$ cat src/rtl/scan_resp_analyzer.sv
`default_nettype none
// ============================================================================
//  Module   : scan_resp_analyzer
//  Purpose  : Response-side BIST block. It compacts the CUT scan bit and
//             parallel outputs into a MISR signature and counts compaction
//             cycles. On bist_end it checks both against golden values.
//  Revision : 1.0  initial release
// ============================================================================
module scan_resp_analyzer #(
   parameter int               SIG_W      = 16,
   parameter int               PAR_W      = 9,
   parameter logic [SIG_W-1:0] POLY       = 16'h1021,
   parameter logic [SIG_W-1:0] SEED       = '0,
   parameter logic [SIG_W-1:0] GOLDEN_SIG = 16'h0000,
   parameter int               CNT_W      = 16,
   parameter logic [CNT_W-1:0] EXP_CNT    = '0
) (
   input  logic             clk,
   input  logic             reset,
   input  logic             start,
   input  logic             comp_en,
   input  logic             scan_bit,
   input  logic [PAR_W-1:0] par_resp,
   input  logic             bist_end,
   output logic             busy,
   output logic             done,
   output logic             pass_nfail,
   output logic [SIG_W-1:0] signature,
   output logic [CNT_W-1:0] comp_cnt
);

   typedef enum logic [1:0] {
      S_IDLE    = 2'd0,
      S_RUN     = 2'd1,
      S_COMPARE = 2'd2,
      S_DONE    = 2'd3
   } state_t;

   state_t             r_state;
   logic [SIG_W-1:0]   r_misr;
   logic [CNT_W-1:0]   r_cnt;
   logic               r_busy;
   logic               r_done;
   logic               r_pass;

   logic [SIG_W-1:0]   w_data;
   logic [SIG_W-1:0]   w_misr_next;
   logic [CNT_W-1:0]   w_cnt_next;

   // SIG_W must be at least PAR_W+1 so that no response bit is dropped here.
   assign w_data      = SIG_W'({par_resp, scan_bit});
   assign w_misr_next = {r_misr[SIG_W-2:0], 1'b0}
                      ^ (r_misr[SIG_W-1] ? POLY : '0)
                      ^ w_data;
   // Saturate at all-ones so an overlong session can never alias EXP_CNT.
   assign w_cnt_next  = (&r_cnt) ? r_cnt : r_cnt + 1'b1;

   always_ff @(posedge clk or posedge reset) begin
      if (reset) begin
         r_state <= S_IDLE;
         r_misr  <= '0;
         r_cnt   <= '0;
         r_busy  <= 1'b0;
         r_done  <= 1'b0;
         r_pass  <= 1'b0;
      end else begin
         case (r_state)
            S_IDLE, S_DONE: begin
               if (start) begin
                  r_state <= S_RUN;
                  r_misr  <= SEED;
                  r_cnt   <= '0;
                  r_busy  <= 1'b1;
                  r_done  <= 1'b0;
                  r_pass  <= 1'b0;
               end
            end
            S_RUN: begin
               // A sample arriving with bist_end is still part of the session.
               if (comp_en) begin
                  r_misr <= w_misr_next;
                  r_cnt  <= w_cnt_next;
               end
               if (bist_end) begin
                  r_state <= S_COMPARE;
               end
            end
            S_COMPARE: begin
               r_pass  <= (r_misr == GOLDEN_SIG) && (r_cnt == EXP_CNT);
               r_done  <= 1'b1;
               r_busy  <= 1'b0;
               r_state <= S_DONE;
            end
            default: begin
               r_state <= S_IDLE;
            end
         endcase
      end
   end

   assign busy       = r_busy;
   assign done       = r_done;
   assign pass_nfail = r_pass;
   assign signature  = r_misr;
   assign comp_cnt   = r_cnt;

endmodule
`default_nettype wire

$ cat config.mk
export PLATFORM = ihp-sg13g2
export DESIGN_NAME = scan_resp_analyzer
export DESIGN_NICKNAME = d
export VERILOG_FILES = /design/src/rtl/scan_resp_analyzer.sv
export SDC_FILE = /design/constraint.sdc
export NUM_CORES = 1
export LEC_CHECK = 0
export BUFFER_PORTS_ARGS = -buffer_cell sg13g2_buf_1
export CAP_MARGIN = 5
export CELL_PAD_IN_SITES_DETAIL_PLACEMENT = 0
export CELL_PAD_IN_SITES_GLOBAL_PLACEMENT = 2
export CORE_MARGIN = 20
export CORE_UTILIZATION = 35
export CTS_CLUSTER_DIAMETER = 120
export DETAILED_ROUTE_END_ITERATION = 7
export PLACE_DENSITY = 0.9
export REMOVE_ABC_BUFFERS = 1
export SETUP_SLACK_MARGIN = 0.3
export SYNTH_ARGS = -nofsm -noshare
export SYNTH_HDL_FRONTEND = slang
export SYNTH_SLANG_ARGS = --single-unit
$ cat constraint.sdc
create_clock -name clk -period 1.43 [get_ports clk]
set_input_delay 0.0715 -clock clk [delete_from_list [all_inputs] [get_ports clk]]
set_output_delay 0.0715 -clock clk [all_outputs]
set_load 0.01 [all_outputs]
# ---- Yosys cells after proc, flatten, opt, wreduce, memory -nomap -nowiden
# Index checks and enable logic that the tools add are counted.
dict set report classes {
  add_sub_neg 1
  reduce_logical 12
  n_mux 15
  eq_ne 7
  n_bitwise 2
}
# cell n
set ops {}
lappend ops {{$mux W16} 4}
lappend ops {{$pmux W16 S2} 2}
lappend ops {{$logic_not A16 Y1} 2}
lappend ops {{$add A16 B1 Y16 const B} 1}
lappend ops {{$reduce_and A16 Y1} 1}
lappend ops {{$xor A16 B10 Y16} 1}
lappend ops {{$xor A16 B13 Y16} 1}
lappend ops {{$mux W13} 1}
lappend ops {{$ne A2 B2 Y1 const B} 4}
lappend ops {{$pmux W1 S2} 3}
lappend ops {{$pmux W2 S3} 1}
lappend ops {{$eq A2 B2 Y1 const B} 2}
lappend ops {{$mux W2} 2}
lappend ops {{$reduce_and A2 Y1} 2}
lappend ops {{$reduce_and A4 Y1} 1}
lappend ops {{$reduce_bool A2 Y1} 2}
lappend ops {{$reduce_and A3 Y1} 1}
lappend ops {{$eq A2 B1 Y1 const B} 1}
lappend ops {{$logic_not A2 Y1} 1}
lappend ops {{$mux W1} 2}
lappend ops {{$reduce_or A2 Y1} 1}
lappend ops {{$logic_and A1 B1 Y1} 1}
dict set report totals {
  wordCells 43
  register_bits 37
  out_inout_bits 35
}

# ---- Logic depth before layout (Yosys ltp)
# Gate-level depths: netlist (run 1).
dict set report depth {
  depth_word 5
  ltp_mapped 7
  ltp_nobuf 5
}

# ---- Worst setup path before layout (run 1)
# No wires, ideal clock.
dict set report synth_path {
  path_kind {flip-flop to flip-flop}
  from {register r_cnt[0] (netlist: comp_cnt[0])}
  to {register r_cnt[11] (netlist: comp_cnt[11])}
  t_arrival_ns 1.064
  stages_incl_launch_ff 7
  period_less_slack_ns 1.185
  setup_time_ns 0.121
  path_buffers 1
  path_slack_ns 0.245
  cell_sequence {dfrbpq_1 > buf_8 > nand3_1 > nor4_2 > nand4_1 > mux2_1 > nand2b_1}
}
dict set report synth_between {
  elab_chain_cells 4
  word_cells_on_any_way 7
  classes_between {1 x add/sub; 1 x eq/ne; 3 x mux; 2 x reduce/logical}
}
# item line
set synth_lines {}
lappend synth_lines {{start, declared} 41} ;# logic [CNT_W-1:0] r_cnt;
lappend synth_lines {{start signal, assigned} 82} ;# r_cnt <= w_cnt_next;
lappend synth_lines {{$add A16 B1 Y16} 56} ;# assign w_cnt_next = (&r_cnt) ? r_cnt : r_cnt + 1'b1;
lappend synth_lines {{$mux W16} 56}
lappend synth_lines {{$mux W16} 80} ;# if (comp_en) begin
lappend synth_lines {{$pmux W16 S2} 67} ;# case (r_state)
# Several ways; a longest one is shown, not always the timed one. The select of a mux whose other input is x is not followed.
# A chain may end at the register's enable or synchronous reset.

# ---- Worst setup path after layout (run 1)
dict set report layout_path {
  from {register r_cnt[0] (netlist: comp_cnt[0])}
  to {register r_cnt[12] (netlist: comp_cnt[12])}
}
# Same word-level chain as after synthesis.

==> results of run 1 <==
==> worst max-delay path: stages, from the launching register on <==
cell	delay (ps)
dfrbpq_1	200
nand4_1	130
buf_2	120
nor4_2	180
a21o_1	180
buf_2	100
o21ai_1	70
o21ai_1	50
==> cells by family after synthesis <==
family,share of synthesized area
buffers and inverters,0.0521
xor gates and xnor gates,0.0531
muxes,0.0102
and+or+nand+nor,0.230
AOI/OAI and AO/OA,0.144
DFF,0.510
==> cell type report <==
type,instances,share of cell area
clock buffer,9,0.0296
clock inverter,3,0.00370
inverter,11,0.0136
multi-input combinational,154,0.359
sequential,37,0.414
timing repair buffer,100,0.179
==> how the worst max path moves through the flow <==
stage,from,end,cells past startpoint
after floorplan,r_state[0],comp_cnt[12],5
after global placement,comp_cnt[4],comp_cnt[5],6
after detailed placement,comp_cnt[4],comp_cnt[1],6
after CTS,comp_cnt[4],comp_cnt[0],6
after global routing,comp_cnt[0],comp_cnt[4],7
final,comp_cnt[0],comp_cnt[12],7
==> power by group through the flow <==
stage	sequential (W)	combinational, W	clock [W]
after floorplan	0.00185	0.000481	0
after global placement	0.00182	0.000897	0
after detailed placement	0.00183	0.000895	0
after CTS	0.00180	0.000961	0.000482
after global routing	0.00182	0.00113	0.000517
final	0.00180	0.00103	0.000476
==> state kept, by name, summed over array words and instances (netlist names) <==
signal,count
busy,1
comp_cnt,16
done,1
pass_nfail,1
r_state,2
signature,16
==> placed cells by master, fill, tap and decap left out, types with 4 or more instances in the layout <==
| cell type | instances |
|---|---|
| a21o_1 | 13 |
| a21oi_1 | 9 |
| a22oi_1 | 6 |
| buf_1 | 86 |
| buf_2 | 10 |
| buf_4 | 11 |
| dfrbpq_1 | 28 |
| dfrbpq_2 | 9 |
| inv_1 | 14 |
| nand2_1 | 16 |
| nand2_2 | 4 |
| nand3_1 | 13 |
| nand4_1 | 8 |
| nor2_1 | 12 |
| nor3_1 | 13 |
| nor4_1 | 8 |
| o21ai_1 | 22 |
| xnor2_1 | 12 |
==> per-layer routing <==
layer / vias to the layer above / GRT usage / share of wire
Metal5: - / 0 / 0
Metal4: 0 / 0 / 0.0051
Metal3: 13 / 0.0919 / 0.45
Metal2: 804 / 0.137 / 0.55
Metal1: 988 / - / -
==> through the flow <==
step	setup WS, ps	std cells	hold slack [ps]	power [W]
2_1_floorplan	90.9	202	151	0.00233
3_3_place_gp	126	279	278	0.00272
3_5_place_dp	78.5	279	273	0.00272
4_1_cts	305	304	31.6	0.00325
5_1_grt	235	314	18.5	0.00347
6_report	278	314	39.6	0.00330
==> repair_timing <==
action,in CTS,in global routing
setup buffers,13,10
setup endpoints to repair,23,25
pin swaps,6,22
resized for setup,11,17
==> results.json, run 1 <==
{
  "rows": 25,
  "dr_wl_metal4_um": 41,
  "overflow": 0,
  "track_usage": 0.0559,
  "power_density_nw_per_um2": 748,
  "min_path_cells": 3,
  "vias": 1805,
  "wirelength_um": 8000,
  "detail-route-antenna-nets": 0,
  "synth_top_cell_by_area": "dfrbpq_1",
  "worstReg2RegEnd": "comp_cnt[12]",
  "start_kind": "flop",
  "critPathKind": "flop to flop",
  "end_kind": "flop",
  "arrival_ps": 1250,
  "gp_congestion": 0.498,
  "numClockSinks": 37,
  "hold_path_class": "input pin to flop",
  "ys_top_cells_by_area": "dfrbpq_1, o21ai_1, xnor2_1",
  "p_sw_frac": 0.285,
  "rsz0062_at_grt": "true",
  "yosysMostFrequentCell": "dfrbpq_1",
  "p_clk_frac": 0.144,
  "reg2reg_from": "comp_cnt[0]",
  "r2r_slack_ps": 280,
  "min-delay-start": "bist_end",
  "finalHoldViolations": 0,
  "coreArea_um2": 9480,
  "yosys_warnings": 1,
  "syn-cell-area_um2": 3550,
  "wl_metal2_um": 4360,
  "register_area_um2": 1830,
  "first_global_vias": 1897,
  "cts_root_buf": "buf_4",
  "dieHeight_um": 141,
  "maxSlewHeadroom": 0.904,
  "synth_cell_type_count": 26,
  "required_ps": 1530,
  "routed-wl-metal3_um": 3600,
  "ir_worst_vdd_mv": 15.3,
  "multi_input_area_um2": 1590,
  "cts_hold_buf": 0,
  "dieArea_um2": 19800,
  "fin_area_um2": 4410,
  "p_switching_w": 0.000941,
  "num_antenna_cells": 0,
  "drc": 0,
  "fin_skew_ps": 5.97,
  "syn_to_final_growth_pct": 24.2,
  "hpwl_um": 6200,
  "max_freq_mhz": 868,
  "p_comb_frac": 0.311,
  "first_pass_iters": 4,
  "min_period_over_period": 0.806,
  "finalSetupTns_ps": 0,
  "synth_commonest_cells": "dfrbpq_1, o21ai_1, nand2_1, nor3_1",
  "seq_area_frac_synth": 0.510,
  "ff2ff_path_depth": 7,
  "h-tree-depth": 3,
  "nNetsFinal": 328,
  "maxSlewViolCount": 0,
  "wl_per_cell_um": 25.5,
  "antenna_found_initial": 0,
  "cts-buffers-inserted": 9,
  "leakagePower_nw": 331,
  "drv_fanout": 0,
  "portBuffers": 49,
  "drt_iter0_drc": 95,
  "start_util": 0.375,
  "status": "complete, no violations",
  "setup_viol": 0,
  "crit_fanout": 3,
  "grt_pass1_wl_um": 12000,
  "well_tap_count": 0,
  "clockBufferDepth": 2,
  "num-fill-cells": 594,
  "max-cap-violations": 0,
  "hold_end": "r_state[1]",
  "clkTransAtPathRegs_ps": 40,
  "post-route-util": 0.465,
  "num_io_pins": 50,
  "syn_area_per_cell_um2": 16.7,
  "worstMarginPinSlew_ps": 242,
  "period_needed_ps": 1150,
  "p_int_w": 0.00236,
  "clock_latency_ps": 230,
  "syn_inst": 213,
  "seq_power_share": 0.545,
  "synth_top_area_share": 0.510,
  "synth_ff_type": "dfrbpq_1",
  "grt_max_degree": 9,
  "drive_gt1_frac": 0.134,
  "placed_area_um2": 4000,
  "cts_tree": "built",
  "synth-seq-cells": 37,
  "drt-vias-per-instance": 5.75,
  "die_w_um": 141
}
No activity file was read; power rests on OpenSTA's default activity.
==> run 2, diff against run 1 <==
==> constraint.sdc (replaced) <==
create_clock -name clk -period 1.1 [get_ports clk]
set_input_delay 0.055 -clock clk [delete_from_list [all_inputs] [get_ports clk]]
set_output_delay 0.055 -clock clk [all_outputs]
set_load 0.01 [all_outputs]
==> run 2 against run 1 <==
Against the previous run: the flow now finishes with violations (setup timing); cell count rose by 5.4%; flip-flop and latch count unchanged; die area is the same; register-to-register slack lost 280 ps; critical path type unchanged.
==> results.json, run 2 (synthesis results as in run 1) <==
{
  "first_pass_iters": 4,
  "cts_root_buf": "buf_4",
  "fin_skew_ps": 5.36,
  "violations": "setup timing",
  "well_tap_count": 0,
  "num_antenna_cells": 0,
  "max-cap-violations": 0,
  "ff2ff_path_depth": 7,
  "finalSetupTns_ps": -2.39,
  "start_kind": "flop",
  "gp_congestion": 0.493,
  "dieHeight_um": 141,
  "layout_commonest_cell": "buf_1",
  "worstMarginPinSlew_ps": 234,
  "crit_fanout": 3,
  "numPlacedInstances": 298,
  "period_needed_ps": 1100,
  "placed_area_um2": 4160,
  "grt_pass1_wl_um": 12600,
  "nNetsFinal": 345,
  "hold_path_class": "input pin to flop",
  "maxSlewHeadroom": 0.907,
  "h-tree-depth": 3,
  "ir_worst_vdd_mv": 13.2,
  "crit_end": "comp_cnt[13]",
  "setup_viol": 1,
  "fin_area_um2": 4930,
  "cts-buffers-inserted": 9,
  "drive_gt1_frac": 0.272,
  "clkTransAtPathRegs_ps": 40,
  "final_cells": 331,
  "syn_to_final_growth_pct": 38.7,
  "startpoint": "comp_cnt[9]",
  "wl_per_cell_um": 25.4,
  "vias": 1942,
  "numClockSinks": 37,
  "rsz0062_at_grt": "true",
  "status": "finished with violations",
  "rows": 25,
  "die_w_um": 141,
  "finalHoldViolations": 0,
  "hpwl_um": 6390,
  "dieArea_um2": 19800,
  "first_global_vias": 1949,
  "grt_max_degree": 9,
  "detail-route-antenna-nets": 0,
  "coreArea_um2": 9480,
  "wirelength_um": 8420,
  "drt_iter0_drc": 105,
  "min_period_over_period": 1.00,
  "critPathKind": "flop to flop",
  "maxSlewViolCount": 0,
  "power_density_nw_per_um2": 981,
  "clock_latency_ps": 220,
  "drv_fanout": 0,
  "setup_slack_ps": -2.39,
  "worstReg2RegEnd": "comp_cnt[13]",
  "power.total_w": 0.00483,
  "leakagePower_nw": 312,
  "start_util": 0.375,
  "portBuffers": 49,
  "drc": 0,
  "end_kind": "flop",
  "cts_tree": "built",
  "reg2reg_from": "comp_cnt[9]",
  "final_cell_mix": "buf_1, dfrbpq_1, o21ai_1",
  "max_freq_mhz": 907,
  "cts_hold_buf": 0,
  "r2r_slack_ps": -2,
  "clockBufferDepth": 2,
  "required_ps": 1210,
  "holdWs_ps": 22.1,
  "antenna_found_initial": 0,
  "arrival_ps": 1210,
  "drt-vias-per-instance": 5.87,
  "overflow": 0,
  "num_io_pins": 50,
  "track_usage": 0.0577
}
-- run 2: worst min path at each step --
stage | from | end | depth (start not counted) | slack (ps)
after CTS | bist_end | r_state[1] | 3 | 20
after floorplan | start | r_state[1] | 1 | 130
final | bist_end | r_state[1] | 3 | 20
after detailed placement | bist_end | r_state[1] | 3 | 250
after global placement | bist_end | r_state[1] | 3 | 250
after global routing | bist_end | r_state[1] | 3 | 20
-- run 2: critical path: stages (launching register included) --
cell and delay (ps):
dfrbpq_2 200, nand4_1 110, buf_2 110, nor4_2 160, a21o_1 180, buf_2 110, o21ai_1 80, nand2_1 40
-- run 2: stage by stage --
| stage | worst slack, ps | utilization |
|---|---|---|
| finish | -2.39 | 0.520 |
| global route | -70.5 | 0.520 |
| CTS | 30.1 | 0.487 |
| detailed placement | -15.5 | 0.439 |
| global placement | -27.4 | 0.439 |
| floorplan | -239 | - |
-- run 2: area by class of cell --
class,count,area (um2)
clock buffers,9,131
flip-flops and latches,37,1840
inverters,11,61.7
clock inverters,3,16.3
multi-input cells,154,1730
fillers,558,4550
repair buffers,117,1150
-- run 2: repair_timing --
item	in CTS	in global routing
gates resized for setup	40	46
hold endpoints to repair	0	0
endpoints found under the setup margin	35	44
setup buffers	14	7
pin swaps	22	24
-- run 2: metal layers --
metal,wire length (um),part of all wire,vias up,global-route usage
Metal1,-,-,1024,-
Metal2,4500,0.53,875,0.140
Metal3,3630,0.43,43,0.0963
Metal4,282,0.034,0,0
Metal5,0,0,-,0
-- run 2: power by group --
group / switching (W) / total (W) / internal [W]
clock: 0.000301 / 0.000609 / 0.000308
sequential: 0.000172 / 0.00237 / 0.00219
combinational: 0.000907 / 0.00186 / 0.000950
total: 0.00138 / 0.00483 / 0.00345
==> run 3, diff against run 2 <==
--- a/config.mk
+++ b/config.mk
@@ -6,7 +6,7 @@
 export NUM_CORES = 1
 export LEC_CHECK = 0
 export BUFFER_PORTS_ARGS = -buffer_cell sg13g2_buf_1
-export CAP_MARGIN = 5
+export CAP_MARGIN = 25
 export CELL_PAD_IN_SITES_DETAIL_PLACEMENT = 0
 export CELL_PAD_IN_SITES_GLOBAL_PLACEMENT = 2
 export CORE_MARGIN = 20
@@ -16,6 +16,7 @@
 export PLACE_DENSITY = 0.9
 export REMOVE_ABC_BUFFERS = 1
 export SETUP_SLACK_MARGIN = 0.3
+export SKIP_LAST_GASP = 1
 export SYNTH_ARGS = -nofsm -noshare
 export SYNTH_HDL_FRONTEND = slang
 export SYNTH_SLANG_ARGS = --single-unit
==> constraint.sdc (replaced) <==
create_clock -name clk -period 1.1 [get_ports clk]
set_input_delay 0.055 -clock clk [delete_from_list [all_inputs] [get_ports clk]]
set_output_delay 0.055 -clock clk [all_outputs]
set_load 0.005 [all_outputs]
==> run 3 against run 2 <==
Against the previous run: die area stayed put; worst hold slack barely moved; sequential share of layout area rose by 0.38 points; fmax decreased by 0.86%; routed wire length fell by 0.13%; the flow still finishes with violations (setup timing); flip-flop and latch count stayed put; register-to-register slack hardly changed; global-route usage stayed put; critical path type unchanged; core utilization shrank 0.57 points; power down 2.1%.
==> results.json, run 3 (synthesis results as in run 1) <==
{
  "power_density_nw_per_um2": 971,
  "num_io_pins": 50,
  "detail-route-antenna-nets": 0,
  "ir_worst_vdd_mv": 13.1,
  "cts_root_buf": "buf_4",
  "status": "finished with violations",
  "clock_latency_ps": 220,
  "clkTransAtPathRegs_ps": 40,
  "h-tree-depth": 3,
  "finalHoldViolations": 0,
  "num_antenna_cells": 0,
  "crit_fanout": 3,
  "drt_iter0_drc": 112,
  "required_ps": 1210,
  "numClockSinks": 37,
  "setup_slack_ps": -11.9,
  "power.total_w": 0.00473,
  "drive_gt1_frac": 0.242,
  "track_usage": 0.0577,
  "cts_hold_buf": 0,
  "maxSlewHeadroom": 0.906,
  "fin_skew_ps": 5.85,
  "max_freq_mhz": 899,
  "post-route-util": 0.514,
  "cts-buffers-inserted": 9,
  "layout_commonest_cell": "buf_1",
  "top_layer": "Metal4",
  "violations": "setup timing",
  "cts_tree": "built",
  "routed-wl-metal3_um": 3670,
  "setup_viol": 1,
  "gp_congestion": 0.493,
  "wirelength_um": 8410,
  "rows": 25,
  "dieArea_um2": 19800,
  "dpl_worst_slack_ps": -15.5,
  "dr_wl_metal4_um": 176,
  "antenna_found_initial": 0,
  "wl_per_cell_um": 25.4,
  "wl_metal2_um": 4560,
  "max-cap-violations": 0,
  "drv_fanout": 0,
  "first_pass_iters": 4,
  "well_tap_count": 0,
  "arrival_ps": 1220,
  "grt_pass1_wl_um": 12600,
  "die_w_um": 141,
  "rsz0062_at_grt": "true",
  "syn_to_final_growth_pct": 37.1,
  "first_global_vias": 1949,
  "maxSlewViolCount": 0,
  "drc": 0,
  "portBuffers": 49,
  "start_kind": "flop",
  "coreArea_um2": 9480,
  "clockBufferDepth": 2,
  "vias": 1925,
  "hold_path_class": "input pin to flop",
  "critPathKind": "flop to flop",
  "leakagePower_nw": 313,
  "nNetsFinal": 345,
  "drt-vias-per-instance": 5.82,
  "num-fill-cells": 567,
  "start_util": 0.375,
  "period_needed_ps": 1110,
  "dieHeight_um": 141,
  "overflow": 0,
  "grt_max_degree": 9,
  "hpwl_um": 6390,
  "worstMarginPinSlew_ps": 236,
  "end_kind": "flop",
  "final_cell_mix": "buf_1, dfrbpq_1, o21ai_1",
  "min_period_over_period": 1.01
}
[run 3: repair_timing]
| item | 4_1_cts | 5_1_grt |
|---|---|---|
| gates resized for setup | 40 | 35 |
| pin swaps | 22 | 22 |
| setup buffers | 14 | 7 |
| cloned | 0 | 0 |
| setup endpoints to repair | 35 | 38 |
[run 3: path summary, 6_finish.rpt]
kind                        startpoint            to  slack (ps)  cells after the start
min reg2reg                       busy          busy         290                      2
max                        comp_cnt[9]  comp_cnt[13]         -10                      7
max reg2reg                comp_cnt[9]  comp_cnt[13]         -10                      7
min                           bist_end    r_state[1]          20                      3
max in group asynchronous        reset   comp_cnt[5]         620                      3
min in group asynchronous        reset  signature[1]         170                      2
[run 3: power breakdown]
part / switching, W / total [W] / internal [W]
sequential: 0.000165 / 0.00236 / 0.00219
combinational: 0.000861 / 0.00176 / 0.000899
clock: 0.000302 / 0.000610 / 0.000308
total: 0.00133 / 0.00473 / 0.00340
[run 3: per-layer routing]
metal   track usage  vias up
Metal1            -     1024
Metal4            0        0
Metal5            0        -
Metal2        0.140      871
Metal3       0.0963       30
[run 3: final cells by class]
type	instances	area, um2	area share
clock buffers	9	131	0.0268
clock inverters	3	16.3	0.00335
inverters	11	61.7	0.0127
multi-input cells	154	1710	0.350
flip-flops and latches	37	1840	0.377
repair buffers	117	1120	0.230
[run 3: per-stage QoR]
step,hold WS (ps),setup TNS (ps),std cells,instance area (um2)
final,21.6,-11.9,331,4870
after global routing,17.0,-630,331,4870
after global placement,253,-114,298,4160
after CTS,15.9,0,324,4620
after floorplan,134,-2940,202,3430
after detailed placement,253,-30.0,298,4160
[run 3: worst max-delay path, cell delays in order (launching register included)]
cell	delay, ps
dfrbpq_2	200
nand4_1	110
buf_2	110
nor4_2	170
a21o_1	180
buf_2	110
o21ai_1	80
nand2_1	40
